--- src/rtl/skinny_sbox_pkg.sv ---
// Shared definitions for the masked, iterative inverse SKINNY-128 8-bit S-box:
// FSM encoding, layer count and the per-layer inverse bit permutations.
package skinny_sbox_pkg;

    localparam int unsigned N_LAYERS = 4;

    typedef enum logic [1:0] {
        ST_IDLE = 2'd0,
        ST_RUN  = 2'd1,
        ST_DONE = 2'd2
    } state_t;

    // Packed source indices, 3 bits per output bit: out[i] = in[IDX[3*i +: 3]].
    // Layer 0 undoes the final bit-1/bit-2 swap; layers 1..3 undo the full permutation.
    localparam logic [23:0] INV_SWAP_IDX = {3'd7, 3'd6, 3'd5, 3'd4, 3'd3, 3'd1, 3'd2, 3'd0};
    localparam logic [23:0] INV_P_IDX    = {3'd5, 3'd4, 3'd0, 3'd3, 3'd1, 3'd7, 3'd6, 3'd2};

    function automatic logic [7:0] inv_layer_perm(input logic [7:0] x, input logic first);
        logic [23:0] idx;
        logic [7:0]  y;
        idx = first ? INV_SWAP_IDX : INV_P_IDX;
        y   = '0;
        for (int unsigned i = 0; i < 8; i++) begin
            y[i] = x[idx[3*i +: 3]];
        end
        return y;
    endfunction

endpackage

--- src/rtl/dom1_and_indep.sv ---
// First-order DOM AND gadget on two Boolean shares; the cross-domain terms are
// refreshed with one random bit and registered before being integrated.
module dom1_and_indep (
    input  logic clk,
    input  logic rst_n,
    input  logic i_en,
    input  logic i_x1,
    input  logic i_x0,
    input  logic i_y1,
    input  logic i_y0,
    input  logic i_r,
    output logic o_z1,
    output logic o_z0
);

    logic r_c1;
    logic r_c0;

    always_ff @(posedge clk or negedge rst_n) begin
        if (!rst_n) begin
            r_c1 <= 1'b0;
            r_c0 <= 1'b0;
        end else if (i_en) begin
            r_c1 <= (i_x1 & i_y0) ^ i_r;
            r_c0 <= (i_x0 & i_y1) ^ i_r;
        end
    end

    assign o_z1 = (i_x1 & i_y1) ^ r_c1;
    assign o_z0 = (i_x0 & i_y0) ^ r_c0;

endmodule

--- src/rtl/skinny_sbox8_inv_dom1_iter.sv ---
// Masked (DOM1) inverse SKINNY-128 8-bit S-box, one inverse layer every two
// cycles: phase 0 registers cross terms, phase 1 updates both share registers.
module skinny_sbox8_inv_dom1_iter
    import skinny_sbox_pkg::*;
(
    input  logic       clk,
    input  logic       rst_n,
    input  logic       in_valid,
    output logic       in_ready,
    input  logic [7:0] si_1,
    input  logic [7:0] si_0,
    input  logic [1:0] r,
    output logic       out_valid,
    input  logic       out_ready,
    output logic [7:0] so_1,
    output logic [7:0] so_0
);

    localparam logic [1:0] LAST_LAYER = 2'(N_LAYERS - 1);

    state_t     r_state;
    state_t     w_state_nxt;
    logic [1:0] r_layer;
    logic       r_phase;
    logic [7:0] r_s1;
    logic [7:0] r_s0;
    logic [7:0] r_so1;
    logic [7:0] r_so0;

    logic [7:0] w_p1;
    logic [7:0] w_p0;
    logic [1:0] w_z1;
    logic [1:0] w_z0;
    logic [7:0] w_upd1;
    logic [7:0] w_upd0;
    logic       w_en_cross;
    logic       w_last;

    assign w_p1       = inv_layer_perm(r_s1, r_layer == 2'd0);
    assign w_p0       = inv_layer_perm(r_s0, r_layer == 2'd0);
    assign w_en_cross = (r_state == ST_RUN) && !r_phase;
    assign w_last     = (r_state == ST_RUN) && r_phase && (r_layer == LAST_LAYER);

    // NOR(a,b) = ~a & ~b; the complement is applied to share 1 only.
    dom1_and_indep u_and_hi (
        .clk   (clk),
        .rst_n (rst_n),
        .i_en  (w_en_cross),
        .i_x1  (~w_p1[7]),
        .i_x0  (w_p0[7]),
        .i_y1  (~w_p1[6]),
        .i_y0  (w_p0[6]),
        .i_r   (r[0]),
        .o_z1  (w_z1[0]),
        .o_z0  (w_z0[0])
    );

    dom1_and_indep u_and_lo (
        .clk   (clk),
        .rst_n (rst_n),
        .i_en  (w_en_cross),
        .i_x1  (~w_p1[3]),
        .i_x0  (w_p0[3]),
        .i_y1  (~w_p1[2]),
        .i_y0  (w_p0[2]),
        .i_r   (r[1]),
        .o_z1  (w_z1[1]),
        .o_z0  (w_z0[1])
    );

    assign w_upd1 = w_p1 ^ {3'b000, w_z1[0], 3'b000, w_z1[1]};
    assign w_upd0 = w_p0 ^ {3'b000, w_z0[0], 3'b000, w_z0[1]};

    always_ff @(posedge clk or negedge rst_n) begin
        if (!rst_n) begin
            r_state <= ST_IDLE;
        end else begin
            r_state <= w_state_nxt;
        end
    end

    always_comb begin
        w_state_nxt = r_state;
        case (r_state)
            ST_IDLE: if (in_valid)  w_state_nxt = ST_RUN;
            ST_RUN:  if (w_last)    w_state_nxt = ST_DONE;
            ST_DONE: if (out_ready) w_state_nxt = ST_IDLE;
            default:                w_state_nxt = ST_IDLE;
        endcase
    end

    always_ff @(posedge clk or negedge rst_n) begin
        if (!rst_n) begin
            r_layer <= '0;
            r_phase <= 1'b0;
            r_s1    <= '0;
            r_s0    <= '0;
            r_so1   <= '0;
            r_so0   <= '0;
        end else begin
            case (r_state)
                ST_IDLE: begin
                    if (in_valid) begin
                        r_s1    <= si_1;
                        r_s0    <= si_0;
                        r_layer <= '0;
                        r_phase <= 1'b0;
                    end
                end
                ST_RUN: begin
                    r_phase <= ~r_phase;
                    if (r_phase) begin
                        r_s1    <= w_upd1;
                        r_s0    <= w_upd0;
                        r_layer <= r_layer + 2'd1;
                        if (w_last) begin
                            r_so1 <= w_upd1;
                            r_so0 <= w_upd0;
                        end
                    end
                end
                default: begin
                end
            endcase
        end
    end

    assign in_ready  = (r_state == ST_IDLE);
    assign out_valid = (r_state == ST_DONE);
    assign so_1      = r_so1;
    assign so_0      = r_so0;

endmodule
--- config.mk ---
export PLATFORM = ihp-sg13g2
export DESIGN_NAME = skinny_sbox8_inv_dom1_iter
export DESIGN_NICKNAME = d
export VERILOG_FILES = /design/src/rtl/skinny_sbox_pkg.sv /design/src/rtl/dom1_and_indep.sv /design/src/rtl/skinny_sbox8_inv_dom1_iter.sv
export SDC_FILE = /design/constraint.sdc
export NUM_CORES = 1
export LEC_CHECK = 0
export ABC_CLOCK_PERIOD_IN_PS = 3460
export BUFFER_PORTS_ARGS = -buffer_cell sg13g2_buf_2
export CORE_ASPECT_RATIO = 1.25
export CORE_MARGIN = 18
export CORE_UTILIZATION = 47
export DETAILED_ROUTE_END_ITERATION = 10
export HOLD_SLACK_MARGIN = 0.12
export PLACE_DENSITY = 0.74
export SLEW_MARGIN = 20
export SYNTH_ARGS = -nofsm -noshare
export SYNTH_HDL_FRONTEND = slang
export SYNTH_HIERARCHICAL = 1
export SYNTH_SLANG_ARGS = --single-unit
--- constraint.sdc ---
create_clock -name clk -period 3.46 [get_ports clk]
set_input_delay 0.519 -clock clk [delete_from_list [all_inputs] [get_ports clk]]
set_output_delay 0.519 -clock clk [all_outputs]
set_load 0.02 [all_outputs]
==> impl_metrics.toml, run 1 <==
[pwr]
clkPwrFrac_pct = 9.9
p_sw_share_pct = 30.5
vdd.ir_drop.worst_mv = 4.55
switchingPower_uw = 657
leakage_uw = 0.244
power_frac_seq_pct = 49.2
combPwrFrac_pct = 40.9
power_uw = 2150
internal_power_uw = 1490
p_per_area_nw_per_um2 = 492

[global_routing]
grt_start_max_net_pins = 9
antenna_found_initial = 0
globalRouteOverflowTotal = 0
grt_pass1_vias = 1665
grt_pass1_wl_mm = 10.6
grt_usage_pct = 6.02

[route]
drt_iter0_drc = 56
drc = 0
vias = 1552
post_drt_wl_per_cell_um = 25.6
wl_metal3_mm = 2.90
wl_metal4_um = 60
drt-pass1-iter-count = 4
routed_wl_mm = 6.70
via_per_inst = 5.92
metal2Wirelength_mm = 3.75
highest_layer = "Metal4"
detail-route-antenna-nets = 0

[clocking]
clock-root-buffer = "buf_4"
clock_latency_ns = 0.23
cts_made_buffers = 9
cts_tree = "built"
path_clk_slew_ns = 0.05
cts_max_path_buffers = 2
post-cts-setup-buffers = 0
cts_resized = 0
clkSinkCount = 41
cts_hold_buf = 0
htreeDepth = 3

[worst_setup_path]
r2r-start = "r_layer[0]"
r2r_slack_ns = 2.02
critPathKind = "reg -> reg"
worstSetupStartpointType = "register"
required_ns = 3.58
rr_worst_depth = 8
crit_path_max_fanout = 6
arrival_ns = 1.56
r2r_end = "so_1[0]"
endpoint_kind = "register"

[worst_hold_path]
hold_start = "so_1[6]"
whs_path_depth = 2
hp-class = "reg -> reg"
whs_endpoint = "so_1[6]"

[yosys]
ys.warnings.count = 5
synthCells = 199
seq_area_frac_synth_pct = 51.2
yosysMostFrequentCell = "dfrbpq_1"
synth-seq-cells = 41
synth-main-ff-cell = "dfrbpq_1"
netlist.area_leader.share_pct = 51.2
syn_avg_cell_area_um2 = 19.7
synthTopCellsByArea = "dfrbpq_1, mux2_1, o21ai_1, mux2_2, nand2b_1"
synth.net_count = 221
synth_area_leader_cell = "dfrbpq_1"
yosysUniqueCellTypes = 29
synth_commonest_cells = "dfrbpq_1, o21ai_1, mux2_1, nand2b_1, nand2_1"
syn_area_um2 = 3930

[timing]
slew_viol_final = 0
clock_skew_ns = 0.00717
setup_viol = 0
hold_ws_ns = 0.299
drv_fanout = 0
period_share_pct = 41.6
worst_pin_slew_ns = 0.437
finalHoldViolCount = 0
rsz0062_at_grt = "false"
period_needed_ns = 1.44
slew_headroom_pct = 82.6
max_freq_mhz = 694
fin_setup_tns_ns = 0
worst_slack_ns = 2.02

[floorplan]
rows = 26
initial_core_util_pct = 49.2
tapCellCount = 0
die_area_um2 = 16300
fp.coreArea_um2 = 7970
die_h_um = 138
pin_count = 40
die_w_um = 118

[cells_and_area]
antenna_cells = 0
drive_above_1_share_pct = 24.4
nets = 279
regArea_um2 = 2010
final_cell_count_no_fill = 262
multi_input_area_um2 = 1660
fill_cells = 462
synthToLayoutAreaGrowth_pct = 11.2

[placed_design]
dp_cells = 246
gp_congestion = 0.471
port_buffers = 39
dp.final_hpwl_mm = 5.27
pre_cts_slack_ns = 2.01

[run]
cap_violations = 0

[run_status]
outcome = "completed"
==> how the worst max path moves through the flow <==
stage               startpoint  cells after the start  endpoint
floorplan           r_layer[0]                      9   so_1[0]
global placement         rst_n                      4   r_s0[1]
detailed placement    in_valid                      7   r_s0[1]
CTS                 r_layer[0]                      8   so_1[0]
global route        r_layer[0]                      8   r_s1[0]
finish              r_layer[0]                      8   so_1[0]
==> worst max-delay path: stages, from the launching register on <==
cell	delay, ns
dfrbpq_1	0.23
or2_1	0.17
buf_1	0.20
mux2_1	0.23
inv_1	0.06
nand2_1	0.07
xnor2_1	0.11
xor2_1	0.12
mux2_2	0.14
==> power groups by stage <==
stage	clock network, uW	registers [uW]	logic [uW]
final	213	1060	880
after global routing	239	1080	974
after CTS	218	1060	888
after detailed placement	0	1070	884
after global placement	0	1060	874
after floorplan	0	1080	702
==> sequential cells by signal, summed over array words and instances, names as in the netlist, 2 cells and up <==
register and count:
so_0 8, so_1 8, r_layer 2, r_state 2, r_s0 8, r_s1 8
==> through the flow <==
stage               util [%]  instance area (um2)
floorplan                  -                 3930
global placement        52.7                 4200
detailed placement      52.7                 4200
CTS                     54.8                 4370
global route            54.8                 4370
finish                  54.8                 4370
==> cells in the final DEF, fill, tap and decap left out <==
| cell type | count |
|---|---|
| a21o_1 | 6 |
| a21oi_1 | 7 |
| a221oi_1 | 1 |
| a22oi_1 | 8 |
| and2_1 | 7 |
| and2_2 | 1 |
| and3_1 | 1 |
| buf_1 | 20 |
| buf_2 | 39 |
| buf_4 | 9 |
| dfrbpq_1 | 41 |
| inv_1 | 12 |
| mux2_1 | 21 |
| mux2_2 | 8 |
| nand2_1 | 9 |
| nand2_2 | 4 |
| nand2b_1 | 16 |
| nand3b_1 | 1 |
| nand4_1 | 4 |
| nor2_1 | 8 |
| nor2_2 | 2 |
| nor2b_1 | 1 |
| nor2b_2 | 1 |
| o21ai_1 | 22 |
| or2_1 | 1 |
| xnor2_1 | 4 |
| xor2_1 | 8 |
==> area by class of cell <==
| class | count | share of cell area (%) |
|---|---|---|
| sequential | 41 | 46.0 |
| multi-input combinational | 141 | 38.1 |
| clock inverter | 7 | 0.872 |
| inverter | 5 | 0.623 |
| timing repair buffer | 59 | 11.4 |
| clock buffer | 9 | 2.99 |
==> layer usage <==
layer,GRT usage [%],vias to the layer above
Metal3,8.93,16
Metal1,-,843
Metal2,16.0,693
Metal5,0,-
Metal4,0,0
==> cell families (layout without fill, tap and decap cells) <==
kind of cell | count (synthesis) | after routing | synth area share [%]
compound gates | 44 | 44 | 11.2
xor+xnor | 12 | 12 | 4.44
buf+inv | 17 | 80 | 6.47
flops | 41 | 41 | 51.2
mux | 29 | 29 | 13.8
simple gates | 56 | 56 | 12.9
Note: power is estimated with default switching activity, not from simulation.
==> inputs of run 2 (changes only) <==
--- a/config.mk
+++ b/config.mk
@@ -5,14 +5,14 @@
 export SDC_FILE = /design/constraint.sdc
 export NUM_CORES = 1
 export LEC_CHECK = 0
-export ABC_CLOCK_PERIOD_IN_PS = 3460
+export ABC_CLOCK_PERIOD_IN_PS = 1300
 export BUFFER_PORTS_ARGS = -buffer_cell sg13g2_buf_2
 export CORE_ASPECT_RATIO = 1.25
 export CORE_MARGIN = 18
 export CORE_UTILIZATION = 47
 export DETAILED_ROUTE_END_ITERATION = 10
 export HOLD_SLACK_MARGIN = 0.12
-export PLACE_DENSITY = 0.74
+export PLACE_DENSITY = 0.77
 export SLEW_MARGIN = 20
 export SYNTH_ARGS = -nofsm -noshare
 export SYNTH_HDL_FRONTEND = slang
==> constraint.sdc (replaced) <==
create_clock -name clk -period 1.3 [get_ports clk]
set_input_delay 0.195 -clock clk [delete_from_list [all_inputs] [get_ports clk]]
set_output_delay 0.195 -clock clk [all_outputs]
set_load 0.02 [all_outputs]
==> impl_metrics.toml, run 2 (synthesis gave the netlist of run 1 again) <==
[run_status]
outcome = "completed"

[pwr]
switchingPower_uw = 1820
leakage_uw = 0.244
p_sw_share_pct = 30.8
internal_power_uw = 4080
p_per_area_nw_per_um2 = 1310
vdd.ir_drop.worst_mv = 11.3
power_uw = 5900
power_frac_seq_pct = 48.0
clkPwrFrac_pct = 9.5
combPwrFrac_pct = 42.5

[floorplan]
rows = 26
die_area_um2 = 16300
initial_core_util_pct = 49.2
die_w_um = 118
tapCellCount = 0
die_h_um = 138
pin_count = 40
fp.coreArea_um2 = 7970

[worst_setup_path]
critPathLaunch = "r_layer[1]"
crit_path_max_fanout = 6
required_ns = 1.41
arrival_ns = 1.32
critPathKind = "reg -> reg"
worstSetupStartpointType = "register"
r2r-start = "r_layer[1]"
endpoint_kind = "register"

[timing]
finalHoldViolCount = 0
slew_viol_final = 0
max_freq_mhz = 829
drv_fanout = 0
period_needed_ns = 1.21
period_share_pct = 92.8
worst_pin_slew_ns = 0.245
hold_ws_ns = 0.162
rsz0062_at_grt = "false"
clock_skew_ns = 0.00611
slew_headroom_pct = 90.2
fin_setup_tns_ns = 0
setup_viol = 0

[cells_and_area]
synthToLayoutAreaGrowth_pct = 14.4
layout_common_cells = "buf_2, dfrbpq_1, buf_1, o21ai_1, mux2_1"
fill_cells = 430
antenna_cells = 0
final_common_cell = "buf_2"
multi_input_area_um2 = 1670
nets = 289
regArea_um2 = 2010
drive_above_1_share_pct = 27.2

[global_routing]
grt_pass1_vias = 1735
grt_usage_pct = 6.46
globalRouteOverflowTotal = 0
antenna_found_initial = 0
grt_start_max_net_pins = 9
grt_pass1_wl_mm = 11.4

[clocking]
htreeDepth = 3
cts_max_path_buffers = 2
cts_hold_buf = 0
clock_latency_ns = 0.23
cts_tree = "built"
cts_made_buffers = 9
clock-root-buffer = "buf_4"
path_clk_slew_ns = 0.05
clkSinkCount = 41

[route]
drc = 0
post_drt_wl_per_cell_um = 26.5
routed_wl_mm = 7.22
drt-pass1-iter-count = 4
drt_iter0_drc = 111
detail-route-antenna-nets = 0
vias = 1592
via_per_inst = 5.85

[worst_hold_path]
hp-class = "in -> async"

[run]
cap_violations = 0

[placed_design]
dp.final_hpwl_mm = 5.66
port_buffers = 39
gp_congestion = 0.469
==> run 2: cell count changes in the layout (fill, tap and decap cells not counted) <==
cell / delta
buf_2: +5
buf_1: +3
buf_8: +2
a21o_1: -1
a21o_2: +1
nand2b_1: -1
nand2b_2: +1
or2_1: -1
or2_2: +1
==> run 2: routing by layer <==
layer	vias up	wire [um]	part of all wire [%]	track usage, %
Metal4	0	125	1.7	0
Metal1	858	-	-	-
Metal3	20	3040	42	9.13
Metal2	714	4050	56	17.8
Metal5	-	0	0	0
==> run 2: metrics by stage <==
stage / cell area (um2) / cells / worst slack, ns / util (%)
after floorplan: 3930 / 199 / 0.0634 / -
final: 4490 / 272 / 0.0930 / 56.3
after global placement: 4300 / 256 / 0.123 / 54.0
after global routing: 4490 / 272 / 0.0196 / 56.3
after CTS: 4470 / 272 / 0.0771 / 56.1
after detailed placement: 4300 / 256 / 0.0971 / 54.0
==> run 2: critical path: stages (launching register included) <==
cell and delay [ns]:
dfrbpq_1 0.20, or2_2 0.17, buf_8 0.10, mux2_1 0.17
nand2_1 0.08, xnor2_1 0.11, xor2_1 0.11, mux2_2 0.14
==> run 2: layout make-up <==
type	instances	area share, %
clock buffers	9	2.91
clock inverters	7	0.848
inverters	5	0.606
multi-input cells	141	37.3
flip-flops and latches	41	44.7
repair buffers	69	13.7
==> run 2: final timing paths <==
| kind | to | slack [ns] | cells past startpoint |
|---|---|---|---|
| worst max-delay path | so_0[4] | 0.09 | 7 |
| worst min register to register | so_1[3] | 0.30 | 2 |
| min in group clk | r_s0[7] | 0.19 | 3 |
| worst min-delay path | r_layer[1] | 0.16 | 1 |
| max in group asynchronous | so_1[0] | 0.68 | 3 |
| worst max register to register | so_0[4] | 0.09 | 7 |
==> run 2: repair_timing <==
action	in CTS	in global routing
resized for setup	0	4
setup buffers	0	0
setup endpoints to repair	0	9
==> run 2: power groups by stage <==
stage / sequential (uW) / clock (uW) / combinational [uW]
2_1_floorplan: 2870 / 0 / 1870
4_1_cts: 2840 / 578 / 2490
5_1_grt: 2880 / 636 / 2760
3_3_place_gp: 2840 / 0 / 2420
6_report: 2830 / 561 / 2510
3_5_place_dp: 2860 / 0 / 2480
==> inputs of run 3 (changes only) <==
--- a/config.mk
+++ b/config.mk
@@ -5,14 +5,16 @@
 export SDC_FILE = /design/constraint.sdc
 export NUM_CORES = 1
 export LEC_CHECK = 0
-export ABC_CLOCK_PERIOD_IN_PS = 1300
+export ABC_CLOCK_PERIOD_IN_PS = 1500
 export BUFFER_PORTS_ARGS = -buffer_cell sg13g2_buf_2
 export CORE_ASPECT_RATIO = 1.25
 export CORE_MARGIN = 18
 export CORE_UTILIZATION = 47
 export DETAILED_ROUTE_END_ITERATION = 10
 export HOLD_SLACK_MARGIN = 0.12
-export PLACE_DENSITY = 0.77
+export PLACE_DENSITY = 0.74
+export RECOVER_POWER = 100
+export SKIP_CTS_REPAIR_TIMING = 1
 export SLEW_MARGIN = 20
 export SYNTH_ARGS = -nofsm -noshare
 export SYNTH_HDL_FRONTEND = slang
==> constraint.sdc (replaced) <==
create_clock -name clk -period 1.5 [get_ports clk]
set_input_delay 0.225 -clock clk [delete_from_list [all_inputs] [get_ports clk]]
set_output_delay 0.225 -clock clk [all_outputs]
set_load 0.02 [all_outputs]
==> impl_metrics.toml, run 3 (synthesis gave the netlist of run 1 again) <==
[run_status]
outcome = "completed"

[worst_setup_path]
critPathSlowestCell = "buf_1"
required_ns = 1.61
endpoint_kind = "register"
crit_family = "simple AND/OR/NAND/NOR gates"
crit_path_max_fanout = 8
slowest_delay_ns = 0.27
worstSetupStartpointType = "register"
path_cells = "nor2b_1, and2_2, and3_1, buf_1, mux2_2"
r2r_slack_ns = 0.14
critPathBufInv = 1
critPathKind = "reg -> reg"
arrival_ns = 1.47

[clocking]
path_clk_slew_ns = 0.05
htreeDepth = 3
clkSinkCount = 41
cts_made_buffers = 9
cts_tree = "built"
clock-root-buffer = "buf_4"
clock_latency_ns = 0.23
cts_max_path_buffers = 2

[floorplan]
rows = 26
die_h_um = 138
die_area_um2 = 16300
die_w_um = 118
tapCellCount = 0
pin_count = 40
fp.coreArea_um2 = 7970
initial_core_util_pct = 49.2

[timing]
slew_viol_final = 0
drv_fanout = 0
clock_skew_ns = 0.00479
fin_setup_tns_ns = 0
slew_headroom_pct = 90.4
finalHoldViolCount = 0
period_needed_ns = 1.36
rsz0062_at_grt = "false"
period_share_pct = 90.9
setup_viol = 0
max_freq_mhz = 734
worst_pin_slew_ns = 0.241

[cells_and_area]
antenna_cells = 0
final_cell_area_um2 = 4350
layout_common_cells = "buf_1, dfrbpq_1, o21ai_1, mux2_1, buf_2"
drive_above_1_share_pct = 16.2
synthToLayoutAreaGrowth_pct = 10.7
nets = 282
fill_cells = 448

[placed_design]
place_area_um2 = 4230
port_buffers = 39
gp_congestion = 0.470
dp.final_hpwl_mm = 5.63

[route]
vias = 1596
drc = 0
drt-pass1-iter-count = 4
post_drt_wl_per_cell_um = 26.5
drt_iter0_drc = 63
via_per_inst = 6.02
detail-route-antenna-nets = 0
routed_wl_mm = 7.02

[global_routing]
grt_pass1_vias = 1713
grt_pass1_wl_mm = 11.1
grt_start_max_net_pins = 9
globalRouteOverflowTotal = 0
grt_usage_pct = 6.30
antenna_found_initial = 0

[worst_hold_path]
hp-class = "in -> reg"

[pwr]
p_per_area_nw_per_um2 = 1140
vdd.ir_drop.worst_mv = 17.5
power_uw = 4940
leakage_uw = 0.248

[run]
cap_violations = 0
==> run 3: where the power goes <==
group	internal, uW	total [uW]	switching [uW]
sequential	2210	2430	226
clock	234	484	249
combinational	969	2020	1050
==> run 3: path summary, 6_finish.rpt <==
path / from / to / depth (start not counted)
worst max-delay path: r_state[0] / so_1[2] / 5
worst min-delay path: out_ready / r_state[1] / 3
worst max register to register: r_state[0] / so_1[2] / 5
worst min register to register: so_1[7] / so_1[7] / 2
max in group asynchronous: rst_n / so_0[4] / 3
min in group asynchronous: rst_n / r_s1[5] / 1
==> run 3: layer usage <==
| layer | up-vias | GRT usage (%) | wire length [um] |
|---|---|---|---|
| Metal2 | 724 | 16.5 | 3880 |
| Metal5 | - | 0 | 0 |
| Metal1 | 847 | - | - |
| Metal4 | 0 | 0.144 | 131 |
| Metal3 | 25 | 9.39 | 3010 |
==> run 3: final cells by class <==
cell class | instances | area, um2 | share of cell area (%)
Sequential cell | 41 | 2010 | 46.2
Clock buffer | 9 | 131 | 3.01
Inverter | 5 | 27.2 | 0.626
Timing Repair Buffer | 62 | 488 | 11.2
Multi-Input combinational cell | 141 | 1650 | 38.0
Clock inverter | 7 | 38.1 | 0.877
==> run 3: tightest hold or removal path, cell delays in order <==
cell      delay [ns]
buf_2           0.05
nand2b_1        0.06
nand2b_1        0.04
==> run 3: metrics by stage <==
step	utilization, %	std cells	setup slack [ns]	hold WS (ns)
after detailed placement	53.0	249	0.219	0.291
after global placement	53.0	249	0.241	0.287
after global routing	54.5	265	0.0536	0.173
after CTS	55.1	265	0.208	0.170
final	54.5	265	0.137	0.183
after floorplan	-	199	0.263	0.272
